$ cat config.mk
export PLATFORM = asap7
export DESIGN_NAME = amp_rsp_collector
export DESIGN_NICKNAME = d
export VERILOG_FILES = /design/src/rtl/amp_rsp_collector.sv
export SDC_FILE = /design/constraint.sdc
export NUM_CORES = 1
export LEC_CHECK = 0
export ABC_CLOCK_PERIOD_IN_PS = 225
export BUFFER_PORTS_ARGS = -buffer_cell BUFx2_ASAP7_75t_R
export CELL_PAD_IN_SITES_DETAIL_PLACEMENT = 1
export CELL_PAD_IN_SITES_GLOBAL_PLACEMENT = 1
export CORE_MARGIN = 1
export CORE_UTILIZATION = 44
export CORNER = BC
export CTS_CLUSTER_DIAMETER = 10
export DETAILED_ROUTE_END_ITERATION = 8
export PLACE_DENSITY_LB_ADDON = 0.3
export REMOVE_ABC_BUFFERS = 1
export SYNTH_ARGS = -nofsm -noshare
export SYNTH_HDL_FRONTEND = slang
export SYNTH_SLANG_ARGS = --single-unit
$ cat constraint.sdc
# times in ps, capacitances in fF
create_clock -name clk_i -period 225 [get_ports clk_i]
set_input_delay 22.5 -clock clk_i [delete_from_list [all_inputs] [get_ports clk_i]]
set_output_delay 22.5 -clock clk_i [all_outputs]
set_load 2 [all_outputs]
$ cat src/rtl/amp_rsp_collector.sv
// Collects the amplifier result stream into a small fall-through FIFO for a downstream consumer.
// Head is visible the edge after a push; full FIFO drops new results unless popped that cycle.
module amp_rsp_collector #(
    parameter int DEPTH     = 8,
    parameter int NO_WIDTH  = 8,
    parameter int RES_WIDTH = 24
) (
    input  logic                          clk_i,
    input  logic                          rstn_i,
    input  logic                          rd_val_i,
    input  logic [NO_WIDTH+RES_WIDTH-1:0] rd_data_i,
    input  logic                          clr_i,
    output logic                          out_val_o,
    output logic [NO_WIDTH+RES_WIDTH-1:0] out_data_o,
    input  logic                          out_rdy_i,
    output logic                          fifo_full_o,
    output logic                          fifo_empty_o,
    output logic [$clog2(DEPTH):0]        level_o,
    output logic                          seq_err_o,
    output logic [NO_WIDTH-1:0]           err_no_o,
    output logic                          overflow_o,
    output logic [15:0]                   rx_cnt_o,
    output logic [7:0]                    drop_cnt_o
);

    localparam int DW = NO_WIDTH + RES_WIDTH;
    localparam int AW = $clog2(DEPTH);
    localparam int LW = AW + 1;

    logic [DW-1:0]       mem_q [DEPTH];
    logic [AW-1:0]       wr_ptr_q, wr_ptr_d;
    logic [AW-1:0]       rd_ptr_q, rd_ptr_d;
    logic [LW-1:0]       level_q, level_d;

    logic                first_seen_q, first_seen_d;
    logic [NO_WIDTH-1:0] exp_no_q, exp_no_d;
    logic                seq_err_q, seq_err_d;
    logic [NO_WIDTH-1:0] err_no_q, err_no_d;
    logic                ovf_q, ovf_d;
    logic [15:0]         rx_cnt_q, rx_cnt_d;
    logic [7:0]          drop_cnt_q, drop_cnt_d;

    logic                full, empty, push, pop, drop;
    logic [NO_WIDTH-1:0] rd_no;

    assign full  = (level_q == LW'(DEPTH));
    assign empty = (level_q == '0);
    assign pop   = !empty && out_rdy_i;
    // A pop in the same cycle frees the slot, so a full FIFO still accepts.
    assign push  = rd_val_i && (!full || pop);
    assign drop  = rd_val_i && full && !pop;
    assign rd_no = rd_data_i[DW-1 -: NO_WIDTH];

    always_comb begin
        wr_ptr_d = wr_ptr_q;
        rd_ptr_d = rd_ptr_q;
        level_d  = level_q;
        if (push) wr_ptr_d = wr_ptr_q + AW'(1);
        if (pop)  rd_ptr_d = rd_ptr_q + AW'(1);
        case ({push, pop})
            2'b10:   level_d = level_q + LW'(1);
            2'b01:   level_d = level_q - LW'(1);
            default: level_d = level_q;
        endcase
    end

    always_comb begin
        first_seen_d = first_seen_q;
        exp_no_d     = exp_no_q;
        seq_err_d    = seq_err_q;
        err_no_d     = err_no_q;
        ovf_d        = ovf_q;
        rx_cnt_d     = rx_cnt_q;
        drop_cnt_d   = drop_cnt_q;

        // Continuity tracks every amplifier result, including ones the FIFO drops.
        if (rd_val_i) begin
            if (first_seen_q && (rd_no != exp_no_q)) begin
                seq_err_d = 1'b1;
                err_no_d  = rd_no;
            end
            exp_no_d     = rd_no + NO_WIDTH'(1);
            first_seen_d = 1'b1;
        end
        if (push) rx_cnt_d = rx_cnt_q + 16'd1;
        if (drop) begin
            ovf_d = 1'b1;
            if (drop_cnt_q != 8'hFF) drop_cnt_d = drop_cnt_q + 8'd1;
        end

        // Clear overrides same-cycle events; a concurrent result still seeds the expected number.
        if (clr_i) begin
            seq_err_d    = 1'b0;
            err_no_d     = '0;
            ovf_d        = 1'b0;
            rx_cnt_d     = '0;
            drop_cnt_d   = '0;
            first_seen_d = rd_val_i;
        end
    end

    always_ff @(posedge clk_i or negedge rstn_i) begin
        if (!rstn_i) begin
            wr_ptr_q     <= '0;
            rd_ptr_q     <= '0;
            level_q      <= '0;
            first_seen_q <= 1'b0;
            exp_no_q     <= '0;
            seq_err_q    <= 1'b0;
            err_no_q     <= '0;
            ovf_q        <= 1'b0;
            rx_cnt_q     <= '0;
            drop_cnt_q   <= '0;
        end else begin
            wr_ptr_q     <= wr_ptr_d;
            rd_ptr_q     <= rd_ptr_d;
            level_q      <= level_d;
            first_seen_q <= first_seen_d;
            exp_no_q     <= exp_no_d;
            seq_err_q    <= seq_err_d;
            err_no_q     <= err_no_d;
            ovf_q        <= ovf_d;
            rx_cnt_q     <= rx_cnt_d;
            drop_cnt_q   <= drop_cnt_d;
        end
    end

    // Storage needs no reset: an empty FIFO masks the head value.
    always_ff @(posedge clk_i) begin
        if (push) mem_q[wr_ptr_q] <= rd_data_i;
    end

    assign out_val_o    = !empty;
    assign out_data_o   = empty ? '0 : mem_q[rd_ptr_q];
    assign fifo_full_o  = full;
    assign fifo_empty_o = empty;
    assign level_o      = level_q;
    assign seq_err_o    = seq_err_q;
    assign err_no_o     = err_no_q;
    assign overflow_o   = ovf_q;
    assign rx_cnt_o     = rx_cnt_q;
    assign drop_cnt_o   = drop_cnt_q;

endmodule

==> results.py, run 1 <==
metrics = {
    "outcome": {
        "status": "complete, but fails checks",
        "violations": "negative hold slack, negative setup slack",
    },
    "job": {
        "drv_cap": 0,
    },
    "setup_path": {
        "required_ps": 203,
        "critPathCaptureType": "output port",
        "cp.arrival_ps": 259,
        "path_cells": "BUFx6f, BUFx4f, BUFx16f, NAND2x1, OA211x2, OR3x1, AND3x1, BUFx2",
        "regToRegEndpoint": "mem_q[2][7]$_DFFE_PP_",
        "critPathLaunchType": "flip-flop",
        "regToRegStartpoint": "level_o[3]$_DFFE_PN0P_",
        "endpoint": "out_data_o[30]",
        "startpoint": "rd_ptr_q[0]$_DFFE_PN0P_",
        "worst-path-max-fanout": 17,
        "critPathSlowestCell": "DFFASRHQNx1",
        "critical_path_class": "reg2out",
        "r2r_slack_ps": 1,
        "ff2ff_path_depth": 7,
        "slowest_delay_ps": 43,
    },
    "logic_synthesis": {
        "synth_ff_type": "DFFHQNx1",
        "ys_warn_count": 1,
        "synth_top_area_share_pct": 34.76,
        "seq_area_frac_synth_pct": 44.11,
        "synthTopCellsByCount": "NOR2x1 (263), DFFHQNx1 (256), INVx1 (174), NAND2x1 (145), AO21x2 (140)",
        "synth_area_um2": 214.8,
        "post-synth-top-count-cell": "NOR2x1",
        "ys_ff_latch": 309,
        "netlist_instances": 1649,
        "synth.distinct_cells": 38,
        "synth_async_sr_flop_share_pct": 17.15,
        "synth_area_leaders": "DFFHQNx1 (35%), NOR2x1 (11%), DFFASRHQNx1 (9.4%)",
        "synth.avg_cell_area_um2": 0.1302,
        "synth_top_cell_by_area": "DFFHQNx1",
    },
    "finish": {
        "final_nets": 1970,
        "diodes": 0,
        "multi_input_area_um2": 102.2,
        "seqCellArea_um2": 94.74,
        "syn_to_final_growth_pct": 17.68,
        "fillers": 3269,
        "drive_gt1_share_pct": 36.59,
    },
    "clocking": {
        "cts_root_buf": "BUFx8",
        "cts_tree": "done",
        "cts_buffer_depth": 3,
        "clk_pin_slew_ps": 21,
        "cts_made_buffers": 20,
        "cts_max_level": 1,
        "clock-sinks": 309,
        "clk_latency_ps": 69,
    },
    "route": {
        "drtPass1Iterations": 4,
        "wl_m2_um": 1968,
        "drc_errors": 0,
        "wire_per_inst_um": 2.335,
        "wl_m3_um": 2486,
        "ant_nets": 0,
        "avgViaCountPerCell": 7.231,
        "vias": 15240,
        "m4_length_um": 373,
        "wirelength_um": 4923,
        "drtIter0Drc": 277,
    },
    "timing": {
        "slew_headroom_pct": 61.83,
        "rsz0062_at_grt": "true",
        "hold_violations": 5,
        "fin_crit_ps": 281.1,
        "worst_slack_ps": -56.12,
        "tightest_slew_ps": 122.1,
        "fin_skew_ps": 6.962,
        "finalMaxSlewViolations": 0,
        "setup_violations": 32,
        "holdWs_ps": -1.594,
        "max_freq_mhz": 3557,
        "post-route-period-util_pct": 124.9,
    },
    "floorplan": {
        "dieHeight_um": 24.09,
        "core-area_um2": 481.8,
        "placementRows": 81,
        "pin_count": 110,
        "die_area_um2": 580.5,
        "die_w_um": 24.09,
        "start_util_pct": 44.57,
    },
    "power_and_ir_drop": {
        "peakVddDrop_v": 0.02195,
        "p_leak_nw": 154.3,
        "power_density_mw_per_mm2": 49650,
    },
    "grt": {
        "grt_start_max_net_pins": 42,
        "grt_pass1_wl_um": 7510,
        "gr-usage-all-layers_pct": 9.852,
        "overflow": 0,
        "grt_pass1_vias": 14520,
    },
    "place": {
        "io_buffers": 109,
        "dp_hpwl_um": 2988,
        "pre_cts_slack_ps": 8.250,
        "routabilityCongestion": 0.5352,
    },
    "hold_path": {
        "hp-class": "in2reg",
    },
}
## per-layer routing
layer	up-vias	GRT usage (%)	part of all wire, %
M1	5938	-	-
M2	8546	22.99	40
M3	670	21.39	50
M4	88	1.864	7.6
M5	0	1.416	1.9
M6	0	0	0
M7	-	0	0
## flip-flops by register name, summed over array words and instances (netlist names), 3 cells and up
| signal | cells |
|---|---|
| rx_cnt_o | 16 |
| mem_q | 256 |
| rd_ptr_q | 3 |
| level_o | 4 |
| err_no_o | 8 |
| wr_ptr_q | 3 |
| exp_no_q | 8 |
| drop_cnt_o | 8 |
## placed cells by master, fill, tap and decap left out, types with 7 or more instances in the layout
master | synthesis | routed
AND2x2 | 8 | 8
AND3x1 | 51 | 51
AND5x2 | 1 | 7
AO21x1 | 122 | 122
AO21x2 | 140 | 140
AO22x1 | 8 | 8
AOI21x1 | 12 | 12
BUFx12f | 0 | 11
BUFx16f | 0 | 21
BUFx2 | 73 | 205
BUFx3 | 24 | 70
BUFx4f | 5 | 9
BUFx6f | 24 | 34
DFFASRHQNx1 | 53 | 53
DFFHQNx1 | 256 | 256
INVx1 | 174 | 173
NAND2x1 | 145 | 140
NOR2x1 | 263 | 263
OA211x2 | 130 | 130
OA21x2 | 10 | 10
OR3x1 | 75 | 75
OR4x1 | 8 | 9
TIEHIx1 | 1 | 53
XNOR2x2 | 18 | 18
## cell type report
class / instances / share of cell area (%)
Timing Repair Buffer: 334 / 12.54
Inverter: 177 / 3.104
Tap cell: 162 / 1.869
Tie cell: 53 / 0.9172
Multi-Input combinational cell: 1037 / 40.43
Clock buffer: 27 / 3.098
Sequential cell: 309 / 37.48
Clock inverter: 9 / 0.5653
## worst min-delay path by stage
stage                   from                   endpoint  slack [ps]  depth (start not counted)
4_1_cts        rd_data_i[18]     mem_q[5][18]$_DFFE_PP_        0.03                          4
2_1_floorplan         rstn_i  drop_cnt_o[0]$_DFFE_PN0P_           6                          0
3_5_place_dp           clr_i  drop_cnt_o[7]$_DFFE_PN0P_          38                          2
5_1_grt         rd_data_i[6]      mem_q[7][6]$_DFFE_PP_        -0.2                          4
6_report       rd_data_i[21]     mem_q[5][21]$_DFFE_PP_          -2                          4
3_3_place_gp           clr_i     overflow_o$_DFFE_PN0P_          36                          2
## power breakdown
| part | switching, mW | internal, mW | total [mW] |
|---|---|---|---|
| combinational | 2.65 | 3.57 | 6.22 |
| clock | 0.831 | 1.02 | 1.85 |
| sequential | 0.761 | 3.72 | 4.48 |
## what timing repair did
item                                   in CTS  in global routing
hold buffers                              108                  1
cloned                                     10                  5
setup endpoints to repair                  33                 59
resized for setup                          50                 19
endpoints found under the hold margin     300                  2
setup buffers                               9                  8
pin swaps                                   3                  7
## critical path, delay by kind of cell (launching register included)
| family | cells | cell delay (ps) |
|---|---|---|
| AO/OA/AOI/OAI | 1 | 26 |
| buffers and inverters | 4 | 70 |
| flip-flops | 1 | 43 |
| AND/OR/NAND/NOR | 3 | 45 |
## stage by stage
step           setup TNS, ps  std cells  util [%]  instance area [um2]  total power, mW
2_1_floorplan         -45493       1575         -                205.5            8.723
3_3_place_gp               0       1931     47.53                229.0            10.10
3_5_place_dp               0       1931     47.53                229.0            10.16
4_1_cts                -1505       2094     51.89                250.0            12.41
5_1_grt                -1895       2108     52.45                252.7            12.96
6_report               -1665       2108     52.45                252.7            12.55
## logic make-up after synthesis
family,synth area share (%)
XOR/XNOR,1.880
flip-flops,44.11
buffers and inverters,8.981
other,0.02037
AO/OA/AOI/OAI,20.69
AND/OR/NAND/NOR,24.22
adder cells (fa/ha/maj),0.09504
(Power assumes the default switching activity.)
==> inputs of run 2 (changes only) <==
--- a/config.mk
+++ b/config.mk
@@ -10,8 +10,9 @@
 export CELL_PAD_IN_SITES_DETAIL_PLACEMENT = 1
 export CELL_PAD_IN_SITES_GLOBAL_PLACEMENT = 1
 export CORE_MARGIN = 1
-export CORE_UTILIZATION = 44
+export CORE_UTILIZATION = 45
 export CORNER = BC
+export CTS_BUF_LIST = BUFx4_ASAP7_75t_R
 export CTS_CLUSTER_DIAMETER = 10
 export DETAILED_ROUTE_END_ITERATION = 8
 export PLACE_DENSITY_LB_ADDON = 0.3
==> results.py, run 2 (same netlist as run 1, synthesis figures left out) <==
metrics = {
    "clocking": {
        "clk_pin_slew_ps": 13,
        "cts_max_level": 2,
        "cts_buffer_depth": 3,
        "cts_root_buf": "BUFx4",
        "cts_made_buffers": 54,
        "clock-sinks": 309,
        "cts_tree": "done",
        "clk_latency_ps": 75,
    },
    "finish": {
        "multi_input_area_um2": 102.0,
        "largest_register_ff_count": 256,
        "most-common-layout-cells": "NOR2x1 (263), DFFHQNx1 (256), BUFx2 (208)",
        "drive_gt1_share_pct": 38.78,
        "largest-register": "mem_q",
        "seqCellArea_um2": 94.74,
        "final_nets": 2024,
        "final_common_cell": "NOR2x1",
        "diodes": 0,
        "syn_to_final_growth_pct": 18.15,
        "fillers": 3262,
    },
    "route": {
        "drtIter0Drc": 273,
        "avgViaCountPerCell": 7.120,
        "vias": 15520,
        "ant_nets": 0,
        "wirelength_um": 5054,
        "drtPass1Iterations": 4,
        "drc_errors": 0,
        "wire_per_inst_um": 2.319,
    },
    "place": {
        "routabilityCongestion": 0.5443,
        "io_buffers": 109,
        "pre_cts_slack_ps": 6.175,
        "dp_hpwl_um": 2948,
    },
    "setup_path": {
        "required_ps": 203,
        "ff2ff_path_depth": 7,
        "regToRegStartpoint": "level_o[3]$_DFFE_PN0P_",
        "critical_path_class": "reg2out",
        "critPathCaptureType": "output port",
        "critPathLaunchType": "flip-flop",
        "r2r_slack_ps": 4,
        "cp.arrival_ps": 266,
        "worst-path-max-fanout": 36,
        "regToRegEndpoint": "drop_cnt_o[4]$_DFFE_PN0P_",
    },
    "job": {
        "drv_cap": 0,
    },
    "floorplan": {
        "core-area_um2": 471.2,
        "placementRows": 80,
        "start_util_pct": 45.58,
        "pin_count": 110,
        "die_area_um2": 568.6,
        "die_w_um": 23.85,
        "dieHeight_um": 23.85,
    },
    "timing": {
        "tightest_slew_ps": 124.4,
        "hold_violations": 0,
        "holdWs_ps": 4.007,
        "worst_slack_ps": -63.14,
        "rsz0062_at_grt": "true",
        "setup_violations": 33,
        "fin_crit_ps": 288.1,
        "fin_skew_ps": 3.559,
        "slew_headroom_pct": 61.13,
        "max_freq_mhz": 3471,
        "post-route-period-util_pct": 128.1,
        "finalMaxSlewViolations": 0,
    },
    "hold_path": {
        "hp-class": "in2async",
    },
    "grt": {
        "overflow": 0,
        "gr-usage-all-layers_pct": 10.60,
        "grt_start_max_net_pins": 37,
        "grt_pass1_wl_um": 7741,
        "grt_pass1_vias": 14930,
    },
    "outcome": {
        "status": "complete, but fails checks",
        "violations": "negative setup slack",
    },
    "power_and_ir_drop": {
        "p_leak_nw": 153.7,
        "peakVddDrop_v": 0.01906,
        "power_density_mw_per_mm2": 48690,
    },
}
-- run 2: cell types whose count changed in the layout (fill, tap and decap cells not counted), sizes merged --
cell     change
CKINVDC      -2
BUF         +74
INV          +1
-- run 2: worst max-delay path by stage --
stage / startpoint / endpoint / slack (ps) / cells past startpoint
final: rd_ptr_q[0]$_DFFE_PN0P_ / out_data_o[16] / -63 / 7
after global routing: rd_ptr_q[0]$_DFFE_PN0P_ / out_data_o[16] / -74 / 7
after CTS: rd_ptr_q[0]$_DFFE_PN0P_ / out_data_o[29] / -63 / 7
after detailed placement: level_o[2]$_DFFE_PN0P_ / mem_q[4][12]$_DFFE_PP_ / 6 / 6
after global placement: level_o[2]$_DFFE_PN0P_ / mem_q[4][12]$_DFFE_PP_ / 8 / 6
after floorplan: rd_ptr_q[0]$_DFFE_PN0P_ / rd_ptr_q[0]$_DFFE_PN0P_ / -525 / 1
-- run 2: area by class of cell --
cell class                 instances  area share, %
tap                              160          1.839
inverter                         177          3.103
multi-input combinational       1037          40.21
clock inverter                     8         0.1839
sequential                       309          37.34
timing repair buffer             354          13.16
clock buffer                      81          3.258
tie                               53         0.9136
-- run 2: power by group --
group | leakage (nW) | switching (mW) | internal [mW] | total [mW]
logic | 102 | 2.65 | 3.60 | 6.25
clock network | 6.43 | 0.760 | 0.857 | 1.62
registers | 45.3 | 0.768 | 3.72 | 4.49
-- run 2: repair_timing --
item                       4_1_cts  5_1_grt
gates cloned                    13        3
hold buffers                   122        5
pin swaps                       17       34
gates resized for setup         83       15
setup buffers                   13        7
setup endpoints to repair       34       80
hold endpoints to repair       305        7
-- run 2: metal layers --
layer / wire length [um] / GRT usage (%)
M2: 1987 / 24.43
M3: 2505 / 22.41
M4: 443 / 2.674
M5: 117 / 1.976
M6: 0 / 0
M7: 0 / 0
-- run 2: metrics by stage --
stage	util [%]	cells	setup TNS [ps]	cell area [um2]	total power, mW
floorplan	-	1575	-45493	205.5	8.723
global placement	48.52	1928	0	228.6	10.05
detailed placement	48.52	1928	0	228.6	10.12
CTS	53.43	2164	-1899	251.8	12.28
global route	53.85	2179	-2259	253.8	12.79
finish	53.85	2179	-1867	253.8	12.36
-- run 2: worst max-delay path, cell delays in order (launching register included) --
cell,delay [ps]
DFFASRHQNx1,53
BUFx6f,21
BUFx12f,21
NAND2x1,8
OA211x2,26
OR3x1,22
AND3x1,13
BUFx3,14
==> inputs of run 3 (changes only) <==
--- a/config.mk
+++ b/config.mk
@@ -5,6 +5,7 @@
 export SDC_FILE = /design/constraint.sdc
 export NUM_CORES = 1
 export LEC_CHECK = 0
+export ABC_AREA = 1
 export ABC_CLOCK_PERIOD_IN_PS = 225
 export BUFFER_PORTS_ARGS = -buffer_cell BUFx2_ASAP7_75t_R
 export CELL_PAD_IN_SITES_DETAIL_PLACEMENT = 1
==> results.py, run 3 <==
metrics = {
    "clocking": {
        "cts_made_buffers": 55,
        "cts_max_level": 2,
        "cts_tree": "done",
        "clk_pin_slew_ps": 14,
        "clk_latency_ps": 76,
        "clock-sinks": 309,
        "cts_buffer_depth": 3,
        "cts_root_buf": "BUFx4",
    },
    "timing": {
        "tightest_slew_ps": 129.0,
        "rsz0062_at_grt": "true",
        "finalMaxSlewViolations": 0,
        "fin_crit_ps": 310.4,
        "setup_violations": 136,
        "hold_violations": 0,
        "fin_skew_ps": 5.000,
        "max_freq_mhz": 3222,
        "worst_slack_ps": -85.38,
        "slew_headroom_pct": 59.69,
        "post-route-period-util_pct": 137.9,
    },
    "route": {
        "wirelength_um": 5826,
        "avgViaCountPerCell": 7.221,
        "drc_errors": 0,
        "ant_nets": 0,
        "wire_per_inst_um": 2.550,
        "drtPass1Iterations": 4,
        "drtIter0Drc": 296,
        "vias": 16500,
    },
    "setup_path": {
        "required_ps": 203,
        "r2r_slack_ps": -12,
        "critPathCaptureType": "output port",
        "endpoint": "out_data_o[30]",
        "ff2ff_path_depth": 11,
        "regToRegStartpoint": "level_o[1]$_DFFE_PN0P_",
        "critical_path_class": "reg2out",
        "worst-path-max-fanout": 64,
        "critPathSlowestCell": "DFFASRHQNx1",
        "critPathLaunchType": "flip-flop",
        "cp.arrival_ps": 288,
        "startpoint": "rd_ptr_q[0]$_DFFE_PN0P_",
        "regToRegEndpoint": "mem_q[6][19]$_DFFE_PP_",
        "path_cells": "BUFx3, INVx4, BUFx10, AO21x1, AO21x1, NOR2x1, BUFx3",
        "slowest_delay_ps": 48,
    },
    "outcome": {
        "violations": "negative setup slack",
        "status": "complete, but fails checks",
    },
    "logic_synthesis": {
        "synth_async_sr_flop_share_pct": 17.15,
        "synth.avg_cell_area_um2": 0.1279,
        "synth_area_um2": 215.3,
        "seq_area_frac_synth_pct": 44.01,
        "synth_area_leaders": "DFFHQNx1 (35%), AO21x1 (11%), DFFASRHQNx1 (9.3%)",
        "netlist_instances": 1683,
        "synth_top_area_share_pct": 34.67,
        "post-synth-top-count-cell": "AO21x1",
        "ys_ff_latch": 309,
        "synthTopCellsByCount": "AO21x1 (278), DFFHQNx1 (256), INVx1 (235), NAND2x1 (217), NOR2x1 (190)",
        "synth.distinct_cells": 31,
        "ys_warn_count": 1,
        "synth_ff_type": "DFFHQNx1",
        "synth_top_cell_by_area": "DFFHQNx1",
    },
    "power_and_ir_drop": {
        "power_density_mw_per_mm2": 44000,
        "p_leak_nw": 166.6,
        "power_mw": 11.82,
        "peakVddDrop_v": 0.01819,
    },
    "floorplan": {
        "pin_count": 110,
        "dieHeight_um": 23.87,
        "placementRows": 80,
        "core-area_um2": 471.2,
        "die_area_um2": 569.9,
        "die_w_um": 23.87,
        "start_util_pct": 45.69,
    },
    "hold_path": {
        "hp-class": "in2reg",
    },
    "grt": {
        "overflow": 0,
        "grt_start_max_net_pins": 65,
        "gr-usage-all-layers_pct": 10.98,
        "grt_pass1_wl_um": 8010,
        "grt_pass1_vias": 15170,
    },
    "place": {
        "pre_cts_slack_ps": 5.609,
        "dp_hpwl_um": 3091,
        "routabilityCongestion": 0.5349,
        "io_buffers": 109,
    },
    "finish": {
        "most-common-layout-cells": "AO21x1 (278), DFFHQNx1 (256), INVx1 (228)",
        "largest-register": "mem_q",
        "drive_gt1_share_pct": 36.09,
        "final_common_cell": "AO21x1",
        "final_nets": 2125,
        "diodes": 0,
        "syn_to_final_growth_pct": 24.77,
        "largest_register_ff_count": 256,
    },
    "job": {
        "drv_cap": 0,
    },
}
## run 3: cell types whose count changed after synthesis, sizes merged, moves of 24 or more
cell / previous run / this run
OA21: 10 / 151
OA211: 130 / 5
NAND2: 146 / 226
OR3: 77 / 1
NOR2: 263 / 192
INV: 177 / 237
AND3: 53 / 11
AO221: 0 / 24
AOI221: 0 / 24
## run 3: cell type report
type / instances / area [um2]
Clock buffer: 87 / 8.879
Clock inverter: 8 / 0.4666
Fill cell: 3348 / 202.6
Inverter: 237 / 10.66
Multi-Input combinational cell: 1034 / 106.3
Sequential cell: 309 / 94.74
Tap cell: 160 / 4.666
Tie cell: 53 / 2.318
Timing Repair Buffer: 397 / 40.63
## run 3: logic make-up after synthesis
family | Yosys count | synth area share [%]
XOR/XNOR | 18 | 1.341
other | 1 | 0.02032
adder cells (fa/ha/maj) | 1 | 0.09481
flip-flops | 309 | 44.01
AO/OA/AOI/OAI | 530 | 25.29
AND/OR/NAND/NOR | 481 | 20.59
buffers and inverters | 343 | 8.655
## run 3: worst min-delay path by stage
| stage | from | to | depth (start not counted) |
|---|---|---|---|
| global route | rd_data_i[14] | mem_q[1][14]$_DFFE_PP_ | 5 |
| global placement | first_seen_q$_DFFE_PN0P_ | first_seen_q$_DFFE_PN0P_ | 1 |
| finish | rd_data_i[29] | mem_q[7][29]$_DFFE_PP_ | 5 |
| detailed placement | rx_cnt_o[4]$_DFFE_PN0P_ | rx_cnt_o[4]$_DFFE_PN0P_ | 1 |
| floorplan | rstn_i | drop_cnt_o[0]$_DFFE_PN0P_ | 0 |
| CTS | rd_data_i[10] | mem_q[1][10]$_DFFE_PP_ | 5 |
## run 3: per-stage QoR
step                      TNS (ps)  area [um2]  instances  utilization, %  hold slack [ps]
after floorplan             -26830       209.4       1629               -            5.597
after global placement           0       231.0       1974           49.01            39.75
after detailed placement         0       231.0       1974           49.01            39.41
after CTS                    -1918       255.7       2231           54.27           0.1517
after global routing         -4192       268.6       2285           57.00          0.03555
final                        -2623       268.6       2285           57.00            4.011
## run 3: critical path, delay by kind of cell (launching register included)
kind / cells / cell delay [ps]
compound gates: 2 / 51
buf+inv: 4 / 65
simple gates: 1 / 11
flops: 1 / 48
## run 3: report_power, final
part | internal (mW) | switching (mW)
clock network | 0.920 | 0.789
registers | 3.52 | 0.522
logic | 3.16 | 2.91
total | 7.59 | 4.23
## run 3: timing repair
action | 4_1_cts | 5_1_grt
cloned | 14 | 29
pin swaps | 20 | 35
hold endpoints to repair | 335 | 1
hold buffers | 134 | 1
setup buffers | 14 | 25
setup endpoints to repair | 35 | 219
gates resized for setup | 97 | 154
## run 3: layer usage
metal  global-route usage (%)  wire, um
M2                      26.13      2159
M3                      22.67      2913
M4                      2.544       622
M5                      2.118       131
M6                          0         0
M7                          0         0
